===== src/rtl/threshold_detect_pkg.sv =====
// ---------------------------------------------------------------------------
// threshold_detect_pkg
//
// Shared definitions for the threshold-detector stage of the switching
// median filter:
//   state_e     - sequencer states (IDLE, RUN, DRAIN)
//   DATA_W_DEF  - default pixel / absolute-difference width
//   ABS_W       - operand width of the generic abs_diff helper
//   abs_diff()  - magnitude of the difference of two unsigned values
// ---------------------------------------------------------------------------
package threshold_detect_pkg;

  localparam int DATA_W_DEF = 8;

  // abs_diff works on a fixed wide operand so one helper serves every
  // DATA_W up to ABS_W; callers zero-extend in and truncate out.
  localparam int ABS_W = 32;

  typedef enum logic [1:0] {
    IDLE  = 2'd0,
    RUN   = 2'd1,
    DRAIN = 2'd2
  } state_e;

  // The subtraction is one bit wider than the operands so the borrow tells
  // us which operand was larger; the magnitude then always fits back into
  // ABS_W bits and never wraps.
  function automatic logic [ABS_W-1:0] abs_diff(input logic [ABS_W-1:0] a,
                                                input logic [ABS_W-1:0] b);
    logic [ABS_W:0] diff;
    logic [ABS_W:0] negDiff;
    diff    = {1'b0, a} - {1'b0, b};
    negDiff = ~diff + {{ABS_W{1'b0}}, 1'b1};
    if (diff[ABS_W]) begin
      abs_diff = negDiff[ABS_W-1:0];
    end else begin
      abs_diff = diff[ABS_W-1:0];
    end
  endfunction

endpackage


===== src/rtl/abs_diff_stage.sv =====
// ---------------------------------------------------------------------------
// abs_diff_stage
//
// First pipeline stage of the threshold detector. Registers the accepted
// (CV, MV) pair plus its end-of-frame tag and presents the combinational
// absolute difference |CV - MV| of the registered pair.
//
// Ports:
//   Clk       in   clock, rising edge
//   Reset_n   in   asynchronous active-low reset
//   Flush_i   in   synchronous flush (abort); clears the valid flag
//   Adv_i     in   pipeline advance; stage holds when low
//   Accept_i  in   a new pair is accepted this cycle
//   Last_i    in   the accepted pair is the final one of the frame
//   Cv_i      in   centre value
//   Mv_i      in   median value
//   Valid_o   out  stage holds a valid pair
//   Last_o    out  registered end-of-frame tag
//   Cv_o      out  registered centre value
//   Mv_o      out  registered median value
//   Ad_o      out  |Cv_o - Mv_o|, range 0..2^DATA_W-1
//
// DATA_W must not exceed threshold_detect_pkg::ABS_W.
// ---------------------------------------------------------------------------
module abs_diff_stage
  import threshold_detect_pkg::*;
#(
  parameter int DATA_W = DATA_W_DEF
) (
  input  logic              Clk,
  input  logic              Reset_n,
  input  logic              Flush_i,
  input  logic              Adv_i,
  input  logic              Accept_i,
  input  logic              Last_i,
  input  logic [DATA_W-1:0] Cv_i,
  input  logic [DATA_W-1:0] Mv_i,
  output logic              Valid_o,
  output logic              Last_o,
  output logic [DATA_W-1:0] Cv_o,
  output logic [DATA_W-1:0] Mv_o,
  output logic [DATA_W-1:0] Ad_o
);

  logic              s1Valid_q, s1Valid_d;
  logic              s1Last_q,  s1Last_d;
  logic [DATA_W-1:0] s1Cv_q,    s1Cv_d;
  logic [DATA_W-1:0] s1Mv_q,    s1Mv_d;

  // Next-state for the stage-1 register. When the pipeline cannot advance
  // everything holds so a stalled pair is neither dropped nor duplicated.
  // Data is only loaded on a real accept so idle cycles do not toggle it.
  always_comb begin
    s1Valid_d = s1Valid_q;
    s1Last_d  = s1Last_q;
    s1Cv_d    = s1Cv_q;
    s1Mv_d    = s1Mv_q;
    if (Flush_i) begin
      s1Valid_d = 1'b0;
    end else if (Adv_i) begin
      s1Valid_d = Accept_i;
      if (Accept_i) begin
        s1Last_d = Last_i;
        s1Cv_d   = Cv_i;
        s1Mv_d   = Mv_i;
      end
    end
  end

  // Stage-1 register with asynchronous clear.
  always_ff @(posedge Clk or negedge Reset_n) begin
    if (!Reset_n) begin
      s1Valid_q <= 1'b0;
      s1Last_q  <= 1'b0;
      s1Cv_q    <= '0;
      s1Mv_q    <= '0;
    end else begin
      s1Valid_q <= s1Valid_d;
      s1Last_q  <= s1Last_d;
      s1Cv_q    <= s1Cv_d;
      s1Mv_q    <= s1Mv_d;
    end
  end

  assign Valid_o = s1Valid_q;
  assign Last_o  = s1Last_q;
  assign Cv_o    = s1Cv_q;
  assign Mv_o    = s1Mv_q;
  assign Ad_o    = DATA_W'(abs_diff(ABS_W'(s1Cv_q), ABS_W'(s1Mv_q)));

endmodule


===== src/rtl/threshold_detect_ctrl.sv =====
// ---------------------------------------------------------------------------
// threshold_detect_ctrl
//
// Sequencer for the threshold-detector stage of the switching median
// filter. Each frame streams FRAME_PIXELS (CV, MV) pairs through a two-stage
// pipeline: stage 1 (abs_diff_stage) registers the pair and forms |CV-MV|,
// stage 2 registers the noise decision (|CV-MV| > threshold) and the
// switched pixel (MV when noisy, CV otherwise).
//
// Ports:
//   Clk          in   clock, rising edge
//   Reset_n      in   asynchronous active-low reset
//   Start        in   begins a frame; honoured only in IDLE
//   Abort        in   flushes the pipeline and returns to IDLE
//   Thresh       in   noise threshold, latched on an accepted Start
//   In_Valid     in   CV/MV pair valid
//   In_Ready     out  pair accepted when In_Valid & In_Ready
//   CV, MV       in   centre and median values
//   Out_Valid    out  output pixel valid
//   Out_Ready    in   downstream ready
//   Out_Pixel    out  switched pixel
//   Out_Noisy    out  pixel classed as impulse noise
//   Out_Last     out  frame's final pixel
//   Busy         out  sequencer not idle
//   Done         out  one-cycle pulse after the last pixel handshakes out
//   Noise_Count  out  (NOISE_COUNT_EN only) noisy pixels handshaked this frame
//
// Build option: define NOISE_COUNT_EN to add the Noise_Count output.
// ---------------------------------------------------------------------------
module threshold_detect_ctrl
  import threshold_detect_pkg::*;
#(
  parameter int DATA_W       = DATA_W_DEF,
  parameter int FRAME_PIXELS = 4096
) (
  input  logic              Clk,
  input  logic              Reset_n,
  input  logic              Start,
  input  logic              Abort,
  input  logic [DATA_W-1:0] Thresh,
  input  logic              In_Valid,
  output logic              In_Ready,
  input  logic [DATA_W-1:0] CV,
  input  logic [DATA_W-1:0] MV,
  output logic              Out_Valid,
  input  logic              Out_Ready,
  output logic [DATA_W-1:0] Out_Pixel,
  output logic              Out_Noisy,
  output logic              Out_Last,
  output logic              Busy,
  output logic              Done
`ifdef NOISE_COUNT_EN
  ,
  output logic [$clog2(FRAME_PIXELS):0] Noise_Count
`endif
);

  localparam int              CNT_W    = $clog2(FRAME_PIXELS);
  localparam logic [CNT_W-1:0] LAST_IDX = CNT_W'(FRAME_PIXELS - 1);

  state_e            state_q,  state_d;
  logic [CNT_W-1:0]  count_q,  count_d;
  logic [DATA_W-1:0] thresh_q, thresh_d;
  logic              done_q,   done_d;

  logic              s2Valid_q, s2Valid_d;
  logic              s2Noisy_q, s2Noisy_d;
  logic              s2Last_q,  s2Last_d;
  logic [DATA_W-1:0] s2Pixel_q, s2Pixel_d;

  logic              adv;
  logic              inReady;
  logic              accept;
  logic              acceptLast;
  logic              outFire;
  logic              startOk;
  logic              isNoisy;

  logic              s1Valid;
  logic              s1Last;
  logic [DATA_W-1:0] s1Cv;
  logic [DATA_W-1:0] s1Mv;
  logic [DATA_W-1:0] s1Ad;

  // The whole pipeline moves in lock-step: it advances whenever the output
  // register is empty or being drained this cycle.
  assign adv        = ~s2Valid_q | Out_Ready;
  assign inReady    = (state_q == RUN) & adv;
  assign accept     = In_Valid & inReady;
  assign acceptLast = accept & (count_q == LAST_IDX);
  assign outFire    = s2Valid_q & Out_Ready;
  assign startOk    = Start & (state_q == IDLE) & ~Abort;

  abs_diff_stage #(
    .DATA_W (DATA_W)
  ) u_absDiff (
    .Clk      (Clk),
    .Reset_n  (Reset_n),
    .Flush_i  (Abort),
    .Adv_i    (adv),
    .Accept_i (accept),
    .Last_i   (acceptLast),
    .Cv_i     (CV),
    .Mv_i     (MV),
    .Valid_o  (s1Valid),
    .Last_o   (s1Last),
    .Cv_o     (s1Cv),
    .Mv_o     (s1Mv),
    .Ad_o     (s1Ad)
  );

  // Strict comparison: a difference equal to the threshold is still clean.
  assign isNoisy = (s1Ad > thresh_q);

  // Sequencer next-state. Abort overrides every other transition. In DRAIN
  // the handshake of the tagged last pixel raises Done for the following
  // cycle; the state leaves DRAIN only after that pulse, so a Start that
  // coincides with Done is still seen outside IDLE and ignored. The pixel
  // count saturates at the last index rather than wrapping.
  always_comb begin
    state_d  = state_q;
    count_d  = count_q;
    thresh_d = thresh_q;
    done_d   = 1'b0;
    if (Abort) begin
      state_d = IDLE;
      count_d = '0;
    end else begin
      case (state_q)
        IDLE: begin
          if (Start) begin
            state_d  = RUN;
            thresh_d = Thresh;
            count_d  = '0;
          end
        end
        RUN: begin
          if (acceptLast) begin
            state_d = DRAIN;
          end else if (accept) begin
            count_d = count_q + CNT_W'(1);
          end
        end
        DRAIN: begin
          if (done_q) begin
            state_d = IDLE;
          end else if (outFire && s2Last_q) begin
            done_d = 1'b1;
          end
        end
        default: begin
          state_d = IDLE;
        end
      endcase
    end
  end

  // Sequencer registers.
  always_ff @(posedge Clk or negedge Reset_n) begin
    if (!Reset_n) begin
      state_q  <= IDLE;
      count_q  <= '0;
      thresh_q <= '0;
      done_q   <= 1'b0;
    end else begin
      state_q  <= state_d;
      count_q  <= count_d;
      thresh_q <= thresh_d;
      done_q   <= done_d;
    end
  end

  // Stage-2 next-state: noise decision and switched pixel. Holding while
  // stalled keeps the Out_* values stable until the downstream accepts.
  always_comb begin
    s2Valid_d = s2Valid_q;
    s2Noisy_d = s2Noisy_q;
    s2Last_d  = s2Last_q;
    s2Pixel_d = s2Pixel_q;
    if (Abort) begin
      s2Valid_d = 1'b0;
    end else if (adv) begin
      s2Valid_d = s1Valid;
      if (s1Valid) begin
        s2Noisy_d = isNoisy;
        s2Last_d  = s1Last;
        s2Pixel_d = isNoisy ? s1Mv : s1Cv;
      end
    end
  end

  // Stage-2 registers, which directly drive the output interface.
  always_ff @(posedge Clk or negedge Reset_n) begin
    if (!Reset_n) begin
      s2Valid_q <= 1'b0;
      s2Noisy_q <= 1'b0;
      s2Last_q  <= 1'b0;
      s2Pixel_q <= '0;
    end else begin
      s2Valid_q <= s2Valid_d;
      s2Noisy_q <= s2Noisy_d;
      s2Last_q  <= s2Last_d;
      s2Pixel_q <= s2Pixel_d;
    end
  end

`ifdef NOISE_COUNT_EN
  logic [CNT_W:0] noiseCount_q, noiseCount_d;

  // Counts noisy pixels that actually leave the block. The counter is one
  // bit wider than the pixel index so a fully noisy frame still fits, and
  // it holds its value after Done until the next frame starts.
  always_comb begin
    noiseCount_d = noiseCount_q;
    if (Abort || startOk) begin
      noiseCount_d = '0;
    end else if (outFire && s2Noisy_q) begin
      noiseCount_d = noiseCount_q + {{CNT_W{1'b0}}, 1'b1};
    end
  end

  // Noise counter register.
  always_ff @(posedge Clk or negedge Reset_n) begin
    if (!Reset_n) begin
      noiseCount_q <= '0;
    end else begin
      noiseCount_q <= noiseCount_d;
    end
  end

  assign Noise_Count = noiseCount_q;
`else
  // Without the counter, an accepted Start only affects the sequencer.
  logic unusedStartOk;
  assign unusedStartOk = startOk;
`endif

  assign In_Ready  = inReady;
  assign Out_Valid = s2Valid_q;
  assign Out_Pixel = s2Pixel_q;
  assign Out_Noisy = s2Noisy_q;
  assign Out_Last  = s2Last_q;
  assign Busy      = (state_q != IDLE);
  assign Done      = done_q;

endmodule

===== config.mk =====
export PLATFORM = asap7
export DESIGN_NAME = threshold_detect_ctrl
export DESIGN_NICKNAME = d
export VERILOG_FILES = /design/src/rtl/threshold_detect_pkg.sv /design/src/rtl/abs_diff_stage.sv /design/src/rtl/threshold_detect_ctrl.sv
export SDC_FILE = /design/constraint.sdc
export NUM_CORES = 1
export LEC_CHECK = 0
export CAP_MARGIN = 20
export CORE_ASPECT_RATIO = 0.7
export CORE_MARGIN = 1
export CORE_UTILIZATION = 45
export CORNER = TC
export CTS_CLUSTER_SIZE = 12
export DETAILED_ROUTE_END_ITERATION = 16
export DONT_BUFFER_PORTS = 1
export MAX_ROUTING_LAYER = M5
export PLACE_DENSITY = 0.66
export SLEW_MARGIN = 10
export SYNTH_ARGS = -nofsm -noshare
export SYNTH_HDL_FRONTEND = slang
export SYNTH_SLANG_ARGS = --single-unit
export TNS_END_PERCENT = 1

===== constraint.sdc =====
# times in ps, capacitances in fF
create_clock -name Clk -period 1570 [get_ports Clk]
set_clock_uncertainty 20 [all_clocks]
set_input_delay 157 -clock Clk [delete_from_list [all_inputs] [get_ports Clk]]
set_output_delay 157 -clock Clk [all_outputs]
set_load 1 [all_outputs]

Word level (Yosys, flattened, before mapping):

Index checks and enable logic that the tools add are counted.

* bitwise operators: 8
* magnitude comparators: 1
* $add $sub $neg: 3
* reduce and logical (&&, ||, !) cells: 10
* equality and inequality tests: 8
* mux-type cells: 20

Operators by type and width (number)
* 2-to-1 mux 12 bit: 4
* one-hot mux 12 bit (2 select lines): 1
* 2-to-1 mux 8 bit: 2
* adder 12 x 1 -> 12 bit (second input constant): 1
* == test 12 bit (second input constant): 1
* != test 3 bit (second input constant): 4
* AND reduction 3 bit: 4
* subtractor 8 x 8 -> 9 bit: 1
* adder 8 x 1 -> 8 bit (second input constant): 1
* greater-than comparator 8 bit: 1
* 2-to-1 mux 1 bit: 8
* 2-to-1 mux 2 bit: 4
* NOT 8 bit: 1
* one-hot mux 2 bit (3 select lines): 1
* bitwise AND 1 bit: 4
* AND reduction 4 bit: 1
* nonzero test 2 bit: 2
* != test 3 x 2 -> 1 bit (second input constant): 1
* nonzero test 3 bit: 1
* == test 2 x 1 -> 1 bit (second input constant): 1
* == test 2 bit (second input constant): 1
* zero test 2 bit: 1
* NOT 1 bit: 2
* logical AND 1 bit: 1
* bitwise OR 1 bit: 1

* output and inout port bits: 14
* input port bits: 30
* bits in registers: 52
* logic and storage cells: 62

Depth between registers and ports, before layout:

Gate-level depths: netlist of run 1.

* word-level depth: 8
* depth in mapped cells: 16
* gate-level depth less buffers: 14

By module:

Synthesis of run 1 repeated with hierarchy kept, for this count alone.

* cells, all modules: 374
* area, all modules: 52.313 µm²

Modules (own cells, without submodules)
* threshold_detect_ctrl: area each 31.682 µm², cells each 224, sequential area each 12.889 µm², instances 1
* abs_diff_stage: area each 20.631 µm², cells each 150, sequential area each 6.823 µm², instances 1

Worst setup path after synthesis of run 1:

No wires, ideal clock.

* kind: reg2reg
* start point: register u_absDiff.s1Mv_q[0] (netlist: u_absDiff.Mv_o[0])
* end point: register s2Pixel_q[1] (netlist: Out_Pixel[1])
* clock period less this slack: 544.8 ps
* arrival time: 504.2 ps
* cell stages (with the launch flop): 17
* path buffers: 2
* slack: 1025.2 ps
* data required time: 1529.4 ps
* library setup time: 20.6 ps
* cells stage by stage: DFFASRHQNx1 INVx1 NAND2x1 FAx1 NOR2x1 AO221x1 AO32x2 OA21x2 BUFx6f OR4x1 OA21x2 OA31x2 OA211x2 NOR3x1 OA211x2 BUFx6f AO221x2

* longest elaborated chain between the ends: 6

RTL lines
* start: declaration: line abs_diff_stage.sv:48 `logic [DATA_W-1:0] s1Mv_q, s1Mv_d;`
* start signal: assignment: line abs_diff_stage.sv:81 `s1Mv_q <= s1Mv_d;`
* subtractor 8 x 8 -> 9 bit *: line threshold_detect_pkg.sv:32 `diff = {1'b0, a} - {1'b0, b};`
* NOT 8 bit: line threshold_detect_pkg.sv:33 `negDiff = ~diff + {{ABS_W{1'b0}}, 1'b1};`
* adder 8 x 1 -> 8 bit: line threshold_detect_pkg.sv:33
* 2-to-1 mux 8 bit *: line threshold_detect_pkg.sv:34 `if (diff[ABS_W]) begin`
* greater-than comparator 8 bit *: line threshold_detect_ctrl.sv:113 `assign isNoisy = (s1Ad > thresh_q);`
* 2-to-1 mux 8 bit *: line threshold_detect_ctrl.sv:187 `s2Pixel_d = isNoisy ? s1Mv : s1Cv;`
* end signal: assignment: line threshold_detect_ctrl.sv:203 `s2Pixel_q <= s2Pixel_d;`
* end: declaration: line threshold_detect_ctrl.sv:69 `logic [DATA_W-1:0] s2Pixel_q, s2Pixel_d;`

Every way passes the cells marked *; elsewhere a longest branch is shown, timed or not.
A chain may end at the register's enable or synchronous reset.

Final worst setup path of run 1:

* start point: register u_absDiff.s1Mv_q[0] (netlist: u_absDiff.Mv_o[0])
* end point: register s2Pixel_q[3] (netlist: Out_Pixel[3])

The elaborated chain is that of the path after synthesis.

==> results of run 1 <==
placed cells by master (no fill, tap or decap), drive strengths merged:
| cell | count |
|---|---|
| AND2 | 32 |
| AND3 | 2 |
| AND4 | 7 |
| AO21 | 38 |
| AO211 | 2 |
| AO22 | 3 |
| AO221 | 10 |
| AO222 | 1 |
| AO31 | 1 |
| AO32 | 2 |
| AOI21 | 7 |
| AOI211 | 1 |
| AOI221 | 1 |
| BUF | 8 |
| DFFASRHQN | 52 |
| FA | 1 |
| INV | 41 |
| MAJ | 4 |
| NAND2 | 30 |
| NOR2 | 17 |
| NOR3 | 5 |
| OA21 | 23 |
| OA211 | 4 |
| OA22 | 2 |
| OA222 | 2 |
| OA31 | 2 |
| OA33 | 1 |
| OAI21 | 12 |
| OAI22 | 10 |
| OR2 | 8 |
| OR3 | 18 |
| OR4 | 4 |
| TIEHI | 52 |
| XNOR2 | 16 |
| XOR2 | 5 |
stage by stage:
stage / hold WS (ps) / setup WS (ps)
final: 38.0 / 997
after global routing: 39.3 / 984
after CTS: 37.8 / 1000
after detailed placement: 38.7 / 1004
after global placement: 37.7 / 1012
after floorplan: 35.9 / 1025
worst max-delay path by stage:
stage / depth (start not counted) / slack, ps / from / endpoint
floorplan: 16 / 1025 / u_absDiff.Mv_o[0] / Out_Pixel[1]
global placement: 14 / 1012 / u_absDiff.Mv_o[0] / Out_Pixel[5]
detailed placement: 14 / 1004 / u_absDiff.Mv_o[0] / Out_Pixel[6]
CTS: 14 / 1000 / u_absDiff.Mv_o[0] / Out_Pixel[3]
global route: 14 / 984 / u_absDiff.Mv_o[0] / Out_Pixel[3]
finish: 14 / 997 / u_absDiff.Mv_o[0] / Out_Pixel[3]
critical path, cell delays in order (launching register included):
cell	delay [ps]
DFFASRHQNx1	73
INVx1	30
NAND2x1	17
FAx1	50
NOR2x1	20
AO221x1	36
AO32x2	44
OA21x2	38
OR4x1	44
OA21x2	22
OA31x2	23
OA211x2	33
NOR3x1	19
OA211x2	44
AO221x2	38
logic make-up (layout without fill, tap and decap cells):
group / Yosys count / after routing
other: 1 / 52
AOI/OAI and AO/OA: 122 / 122
and+or+nand+nor: 123 / 123
buffers and inverters: 59 / 49
adders and majority gates: 5 / 5
DFF: 52 / 52
xor gates and xnor gates: 21 / 21
metal layers:
layer	vias to the layer above	GRT usage [%]	share of wire, %
M5	0	1.98	3.0
M6	0	-	0
M3	164	13.3	43
M2	2020	19.8	46
M1	1343	-	-
M7	-	-	0
M4	29	2.44	7.6
registers in the layout, indices dropped and copies added (netlist names):
register / cells
count_q: 12
Out_Pixel: 8
thresh_q: 8
u_absDiff.Cv_o: 8
u_absDiff.Mv_o: 8
state_q: 2
Done: 1
Out_Last: 1
Out_Noisy: 1
Out_Valid: 1
u_absDiff.Last_o: 1
u_absDiff.Valid_o: 1
cell type report:
cell class / instances / area (um^2)
clock buffer: 8 / 0.831
multi-input combinational: 271 / 30.0
tap: 66 / 1.92
inverter: 41 / 1.91
fill: 623 / 58.8
tie: 52 / 2.27
sequential: 52 / 19.7
==> impl_metrics.csv, run 1 <==
group,metric,value,unit
sta,rsz0062_at_grt,"false",
status,outcome,"finished, final reports clean",
drt,m3_length,448,um
placement,place.gp.congestion,0.600,
die,start_util,46.2,%
clock_network,cts_hold_buf,0,
sta,drv_slew,0,
die,placementRows,33,
clock_network,postCtsSetupBuffers,0,
setup_path,r2r_start,"u_absDiff.Mv_o[0]",
clock_network,root_buffer,"BUFx4",
cells_and_area,final_cells,490,
cells_and_area,n_antenna_cell,0,
drt,wl_per_cell,2.12,um
setup_path,arrival,595,ps
drt,drtIter0Drc,107,
cells_and_area,syn2layout_area_growth,6.20,%
die,die_y,11.1,um
clock_network,ctsResizeCount,0,
clock_network,h-tree-depth,2,
drt,vias_per_cell,7.26,
die,io_pins,44,
cells_and_area,fin_area,56.7,um^2
logic_synthesis,synth-seq-area-share,36.9,%
logic_synthesis,synth_area_leaders,"DFFASRHQNx1 37%, AO21x1 6.2%, AND2x2 5.2%",
logic_synthesis,avgSynthCellArea,0.139,um^2
clock_network,clockBufferDepth,2,
logic_synthesis,synthTopCellsByCount,"52 x DFFASRHQNx1, 38 x AO21x1, 35 x INVx1",
sta,slew_headroom,50.7,%
cells_and_area,fin_util,49.1,%
logic_synthesis,synth_comb_area_leader,"compound AO/OA/AOI/OAI gates",
setup_path,cp-start-kind,"flip-flop",
placement,hpwl,774,um
logic_synthesis,yosys.area_share.adder,1.37,%
logic_synthesis,synth.distinct_cells,41,
setup_path,end_kind,"flip-flop",
logic_synthesis,netlist_area,53.3,um^2
global_route,grt_pass1_wl,1.61,mm
hold_path,hp-class,"reg2reg",
sta,worst_pin_slew,158,ps
placement,port_buffers,0,
die,coreArea,115,um^2
clock_network,numCtsBuffers,5,
sta,setup_viol,0,
sta,tns,0,ps
sta,finalCriticalPeriod,573,ps
logic_synthesis,synth_async_sr_flop_share,100,%
hold_path,hold_depth,1,
drt,wl_m2,478,um
logic_synthesis,synth_flop_cell,"DFFASRHQNx1",
setup_path,worstSetupPathType,"reg2reg",
logic_synthesis,synth_xor_area_share,6.48,%
placement,dp_cells,482,
drt,drt-total-wl,1.04,mm
drt,dr_total_vias,3556,
drt,drc,0,
cells_and_area,fin_nets,454,
die,die_area,167,um^2
drt,dr_wl_m4,79,um
logic_synthesis,synth_top_area_share,36.9,%
global_route,grt_max_degree,53,
clock_network,clk_latency,60,ps
sta,fin_crit_sh,36.5,%
global_route,grt_usage,9.95,%
die,die_w,15.0,um
clock_network,cts_tree,"done",
logic_synthesis,synth_compound_area_share,27.2,%
flow_run,max_cap_viol_count,0,
logic_synthesis,synthCells,383,
logic_synthesis,yosysWarnings,1,
placement,post_dp_cell_area,55.8,um^2
global_route,grt.overflow.total,0,
logic_synthesis,synth_most_common_cell,"DFFASRHQNx1",
setup_path,crit_fanout,9,
sta,fmaxAchievable,1.74,GHz
logic_synthesis,ys_seq_elements,52,
hold_path,min_delay_worst_endpoint,"count_q[6]",
clock_network,path_clk_slew,28,ps
drt,drt-pass1-iter-count,4,
logic_synthesis,synth-simple-area-share,21.2,%
setup_path,crit_required,1592,ps
drt,ant_nets,0,
clock_network,cts.sinks,52,
sta,finalHoldViolCount,0,
setup_path,r2r-end,"Out_Pixel[3]",
global_route,grt_pass1_vias,3198,
setup_path,reg2reg_depth,14,
cells_and_area,drive_gt1_share,28.8,%
hold_path,hp-start,"count_q[6]",
logic_synthesis,synth_largest_area_cell,"DFFASRHQNx1",
setup_path,r2r_slack,997,ps
Power of run 1 is not shown: default switching activity piles up to over one toggle a cycle in this logic, so the estimate is an artifact.
==> inputs of run 2 (changes only) <==
- ABC_AREA: default -> 1
- clock period: 1570 -> 542 ps (I/O delays scaled with it)
==> run 2 against run 1 <==
Clock-buffer cell count is 1 lower. Utilization increased by 5.0 points. Maximum frequency up 10%. Non-clock buffer count rose by 57. Sequential share of layout area decreased by 3.5 points. Setup slack got worse by 970 ps. Wire length down 7.7%. Via count up 6.3%. Die area is 1.3% higher. Global-route usage is 0.51 points lower. Synthesized cell count up 12%. Largest cell class unchanged. Highest routed layer unchanged.
==> impl_metrics.csv, run 2 <==
group,metric,value,unit
global_route,grt_pass1_vias,3525,
setup_path,arrival,544,ps
logic_synthesis,synth_compound_area_share,22.8,%
setup_path,r2r_slack,22,ps
clock_network,cts.sinks,52,
clock_network,clk_latency,60,ps
global_route,grt_max_degree,53,
drt,drt-pass1-iter-count,4,
flow_run,max_cap_viol_count,0,
logic_synthesis,avgSynthCellArea,0.126,um^2
die,placementRows,33,
setup_path,cp-start-kind,"flip-flop",
die,die_y,11.2,um
drt,dr_wl_m4,87,um
die,die_area,169,um^2
logic_synthesis,synth-simple-area-share,26.6,%
drt,wl_m2,439,um
logic_synthesis,synth_async_sr_flop_share,100,%
cells_and_area,largest_register_ff_count,12,
logic_synthesis,synth_largest_area_cell,"DFFASRHQNx1",
cells_and_area,n_fill_cell,642,
placement,pre_cts_slack,4.08,ps
setup_path,crit_required,566,ps
logic_synthesis,synth_top_area_share,36.4,%
drt,m3_length,414,um
logic_synthesis,synth_comb_area_leader,"simple AND/OR/NAND/NOR gates",
sta,fin_crit_sh,95.9,%
cells_and_area,fin_nets,566,
status,outcome,"finished, final reports clean",
setup_path,path_delay_family,"compound AO/OA/AOI/OAI gates",
logic_synthesis,synth_most_common_cell,"INVx1",
die,io_pins,44,
clock_network,cts_tree,"done",
die,coreArea,116,um^2
cells_and_area,syn2layout_area_growth,16.3,%
placement,place.gp.congestion,0.588,
clock_network,clockBufferDepth,2,
global_route,grt_pass1_wl,1.62,mm
sta,worst_slack,22.0,ps
cells_and_area,fin_area,63.0,um^2
cells_and_area,multi_input_area,30.2,um^2
logic_synthesis,synthCells,429,
cells_and_area,regArea,19.7,um^2
sta,fmaxAchievable,1.92,GHz
placement,hpwl,757,um
clock_network,numCtsBuffers,5,
placement,port_buffers,0,
sta,finalHoldViolCount,0,
drt,drt-total-wl,958,um
setup_path,end_kind,"flip-flop",
setup_path,worstSetupPathType,"reg2reg",
clock_network,path_clk_slew,31,ps
drt,dr_total_vias,3781,
cells_and_area,regMostFlops,"count_q",
logic_synthesis,yosys.area_share.adder,1.10,%
logic_synthesis,synth.distinct_cells,35,
drt,ant_nets,0,
clock_network,h-tree-depth,2,
cells_and_area,layout_commonest_cell,"INVx1",
logic_synthesis,yosysWarnings,1,
drt,wl_per_cell,1.59,um
setup_path,cp_cell_sequence,"INVx2, NAND2x1, FAx1, INVx1, OAI21x1, AOI21x1, AOI21x1, OAI21x1, NAND3x1, AOI21x1, INVx1, AOI21x1, NAND3x1, OAI21x1, BUFx4f, AND2x2, OAI21x1",
sta,rsz0062_at_grt,"true",
setup_path,critPathBufInv,4,
sta,setup_viol,0,
logic_synthesis,synth_area_leaders,"DFFASRHQNx1 36%, OAI21x1 9.3%, NAND2x1 7.4%",
hold_path,hp-class,"in2reg",
drt,drc,0,
logic_synthesis,ys_seq_elements,52,
sta,slew_headroom,24.3,%
logic_synthesis,netlist_area,54.2,um^2
drt,vias_per_cell,6.28,
setup_path,crit_fanout,17,
logic_synthesis,synth_flop_cell,"DFFASRHQNx1",
logic_synthesis,synthTopCellsByCount,"71 x INVx1, 52 x DFFASRHQNx1, 46 x NAND2x1",
logic_synthesis,synth-seq-area-share,36.4,%
clock_network,root_buffer,"BUFx4",
setup_path,slowest_delay,69,ps
setup_path,crit_slowest_cell,"DFFASRHQNx1",
global_route,grt.overflow.total,0,
die,die_w,15.1,um
sta,worst_pin_slew,242,ps
cells_and_area,n_antenna_cell,0,
cells_and_area,final_cell_mix,"71 x INVx1, 52 x DFFASRHQNx1, 52 x TIEHIx1",
placement,post_dp_cell_area,58.1,um^2
global_route,grt_usage,9.43,%
logic_synthesis,synth_xor_area_share,5.11,%
drt,drtIter0Drc,108,
sta,finalCriticalPeriod,520,ps
cells_and_area,drive_gt1_share,23.7,%
die,start_util,46.5,%
sta,drv_slew,0,
==> run 2: final timing paths <==
path | cells past startpoint | end | startpoint
max | 17 | Out_Pixel[1] | u_absDiff.Mv_o[0]
min | 3 | thresh_q[2] | Thresh[2]
max reg2reg | 17 | Out_Pixel[1] | u_absDiff.Mv_o[0]
min reg2reg | 1 | count_q[11] | count_q[11]
max in group asynchronous | 1 | thresh_q[1] | Reset_n
min in group asynchronous | 1 | u_absDiff.Cv_o[2] | Reset_n
==> run 2: layout make-up <==
class | instances | share of cell area [%]
tie cells | 52 | 3.61
inverters | 77 | 5.53
multi-input cells | 290 | 48.0
flip-flops and latches | 52 | 31.3
repair buffers | 57 | 6.90
clock inverters | 1 | 0.162
clock buffers | 7 | 1.46
well taps | 66 | 3.05
==> run 2: kinds of logic after synthesis <==
group	Yosys count
xor+xnor	17
flops	52
buf+inv	86
other cells	1
simple gates	153
fa+ha+maj	4
compound gates	116
==> run 2: worst min-delay path: cells and delay by family <==
kind / cells / cell delay (ps)
compound gates: 1 / 17
simple gates: 1 / 13
buf+inv: 1 / 17
==> run 2: per-stage QoR <==
step | util, % | cells | hold slack, ps | setup TNS, ps
after floorplan | - | 480 | 13.0 | 0
after global placement | 49.9 | 544 | 14.2 | 0
after detailed placement | 49.9 | 544 | 14.0 | 0
after CTS | 53.7 | 598 | 3.28 | 0
after global routing | 54.1 | 602 | 3.10 | -7.32
final | 54.1 | 602 | 3.69 | 0
==> run 2: layer usage <==
| metal | global-route usage [%] | share of wire (%) | vias to the layer above |
|---|---|---|---|
| M1 | - | - | 1521 |
| M2 | 19.0 | 46 | 2078 |
| M3 | 12.7 | 43 | 158 |
| M4 | 2.87 | 9.1 | 24 |
| M5 | 0.925 | 1.7 | 0 |
| M6 | - | 0 | 0 |
| M7 | - | 0 | - |
==> run 2: what timing repair did <==
| item | 4_1_cts | 5_1_grt |
|---|---|---|
| hold endpoints to repair | 80 | 0 |
| hold buffers | 46 | 0 |
| gates resized for setup | 0 | 3 |
| setup endpoints to repair | 0 | 9 |
| setup buffers | 0 | 4 |
Power of run 2 is left out for the same reason.
==> inputs of run 3 (changes only) <==
- CORE_MARGIN: 1 -> default
- PLACE_DENSITY: 0.66 -> 0.68
- clock period: 542 -> 470 ps (I/O delays scaled with it)
==> run 3 against run 2 <==
The flow now finishes with violations (negative setup slack). First-iteration DRC count decreased by 26%. Die area stayed put. Utilization is 3.7 points higher. Global-route usage increased by 1.1 points. Flip-flop and latch count did not move. Final area up 6.9%.
==> impl_metrics.csv, run 3 (same netlist as run 2, synthesis figures left out) <==
group,metric,value,unit
status,outcome,"complete, but fails checks",
status,violations,"negative setup slack",
flow_run,max_cap_viol_count,0,
sta,worst_pin_slew,247,ps
hold_path,hp-class,"in2reg",
setup_path,arrival,514,ps
die,die_y,11.2,um
setup_path,end_kind,"flip-flop",
die,die_w,15.1,um
placement,dp_cells,574,
drt,drtIter0Drc,80,
setup_path,r2r-end,"Out_Pixel[6]",
setup_path,cp-start-kind,"flip-flop",
cells_and_area,final_cells,655,
setup_path,cp-startpoint,"u_absDiff.Mv_o[0]",
clock_network,numCtsBuffers,5,
sta,setup_viol,9,
drt,drt-pass1-iter-count,4,
setup_path,worstSetupPathType,"reg2reg",
cells_and_area,largest_register_ff_count,12,
die,io_pins,44,
global_route,grt_pass1_wl,1.78,mm
global_route,grt_usage,10.5,%
cells_and_area,final_cell_mix,"73 x BUFx2, 71 x INVx1, 52 x DFFASRHQNx1, 52 x TIEHIx1, 45 x NOR2x1",
clock_network,h-tree-depth,2,
sta,slew_headroom,22.9,%
clock_network,path_clk_slew,32,ps
cells_and_area,drive_gt1_share,30.7,%
die,coreArea,116,um^2
setup_path,crit_end,"Out_Pixel[6]",
cells_and_area,fin_nets,619,
global_route,grt.overflow.total,0,
setup_path,r2r_slack,-22,ps
drt,dr_total_vias,3988,
sta,fmaxAchievable,2.03,GHz
cells_and_area,n_antenna_cell,0,
clock_network,root_buffer,"BUFx4",
sta,finalHoldViolCount,0,
cells_and_area,regMostFlops,"count_q",
setup_path,crit_required,492,ps
cells_and_area,n_fill_cell,619,
clock_network,clockBufferDepth,2,
placement,place.gp.congestion,0.589,
clock_network,clk_latency,61,ps
drt,drt-total-wl,1.05,mm
die,die_area,169,um^2
placement,hpwl,798,um
die,placementRows,33,
cells_and_area,syn2layout_area_growth,24.3,%
sta,rsz0062_at_grt,"true",
die,start_util,46.5,%
setup_path,crit_fanout,17,
cells_and_area,fin_util,57.8,%
clock_network,cts.sinks,52,
setup_path,reg2reg_depth,17,
global_route,grt_max_degree,53,
sta,tns,-170,ps
drt,drc,0,
sta,fin_crit_sh,105,%
drt,ant_nets,0,
drt,vias_per_cell,6.09,
clock_network,postCtsSetupBuffers,0,
sta,drv_slew,0,
clock_network,cts_tree,"done",
placement,port_buffers,0,
setup_path,r2r_start,"u_absDiff.Mv_o[0]",
global_route,grt_pass1_vias,3904,
drt,wl_per_cell,1.60,um
cells_and_area,layout_commonest_cell,"BUFx2",
sta,worst_slack,-22.4,ps
sta,finalCriticalPeriod,492,ps
-- run 3: changes by cell type in the layout (fill, tap and decap cells not counted) --
cell / previous run / this run
NAND2x2: 4 / 5
NAND2x1: 45 / 44
BUFx3: 10 / 35
BUFx4f: 1 / 0
AND2x2: 19 / 20
BUFx2: 46 / 73
BUFx6f: 0 / 2
AND2x4: 3 / 2
-- run 3: repair_timing --
item / in CTS / in global routing
setup endpoints to repair: 9 / 9
endpoints found under the hold margin: 80 / 0
pin swaps: 3 / 0
gates resized for setup: 1 / 1
hold buffers: 73 / 0
gates cloned: 0 / 0
-- run 3: stage by stage --
step	area, um^2	worst slack, ps	hold WS (ps)
2_1_floorplan	56.4	-46.1	5.84
3_3_place_gp	60.9	-10.7	7.29
6_report	67.3	-22.4	2.75
5_1_grt	67.3	-43.3	2.94
4_1_cts	67.3	-19.1	1.97
3_5_place_dp	60.9	-21.9	6.82
-- run 3: routing by layer --
| layer | track usage [%] | up-vias | wire (um) |
|---|---|---|---|
| M3 | 15.4 | 185 | 467 |
| M4 | 3.06 | 27 | 104 |
| M7 | - | - | 0 |
| M1 | - | 1625 | - |
| M6 | - | 0 | 0 |
| M5 | 1.53 | 0 | 24 |
| M2 | 19.5 | 2151 | 452 |
-- run 3: layout make-up --
type / count / area, um^2 / area share [%]
clock inverters: 1 / 0.102 / 0.152
tie cells: 52 / 2.27 / 3.38
inverters: 77 / 3.48 / 5.18
multi-input cells: 290 / 30.2 / 44.9
clock buffers: 7 / 0.919 / 1.36
flip-flops and latches: 52 / 19.7 / 29.3
well taps: 66 / 1.92 / 2.86
repair buffers: 110 / 8.68 / 12.9
-- run 3: worst min-delay path by stage --
stage                        start                 to  slack (ps)  cells after the start
after floorplan            Reset_n               Done           6                      0
after global placement     Reset_n  u_absDiff.Valid_o           7                      0
after detailed placement   Reset_n  u_absDiff.Valid_o           7                      0
after CTS                    Start         state_q[0]           2                      3
after global routing      In_Valid  u_absDiff.Valid_o           3                      3
final                        Start         state_q[0]           3                      3
-- run 3: worst max-delay path: stages, from the launching register on --
cell and delay, ps:
DFFASRHQNx1 70, INVx2 18, NAND2x2 13, FAx1 28, INVx1 18, OAI21x1 13
AOI21x1 26, AOI21x1 45, OAI21x1 40, NOR2x1 26, OAI21x1 14, NAND2x1 17
OAI21x1 19, OAI21x1 18, OAI21x1 12, BUFx6f 25, AND2x2 29, OAI21x1 12
Power of run 3 is left out for the same reason.
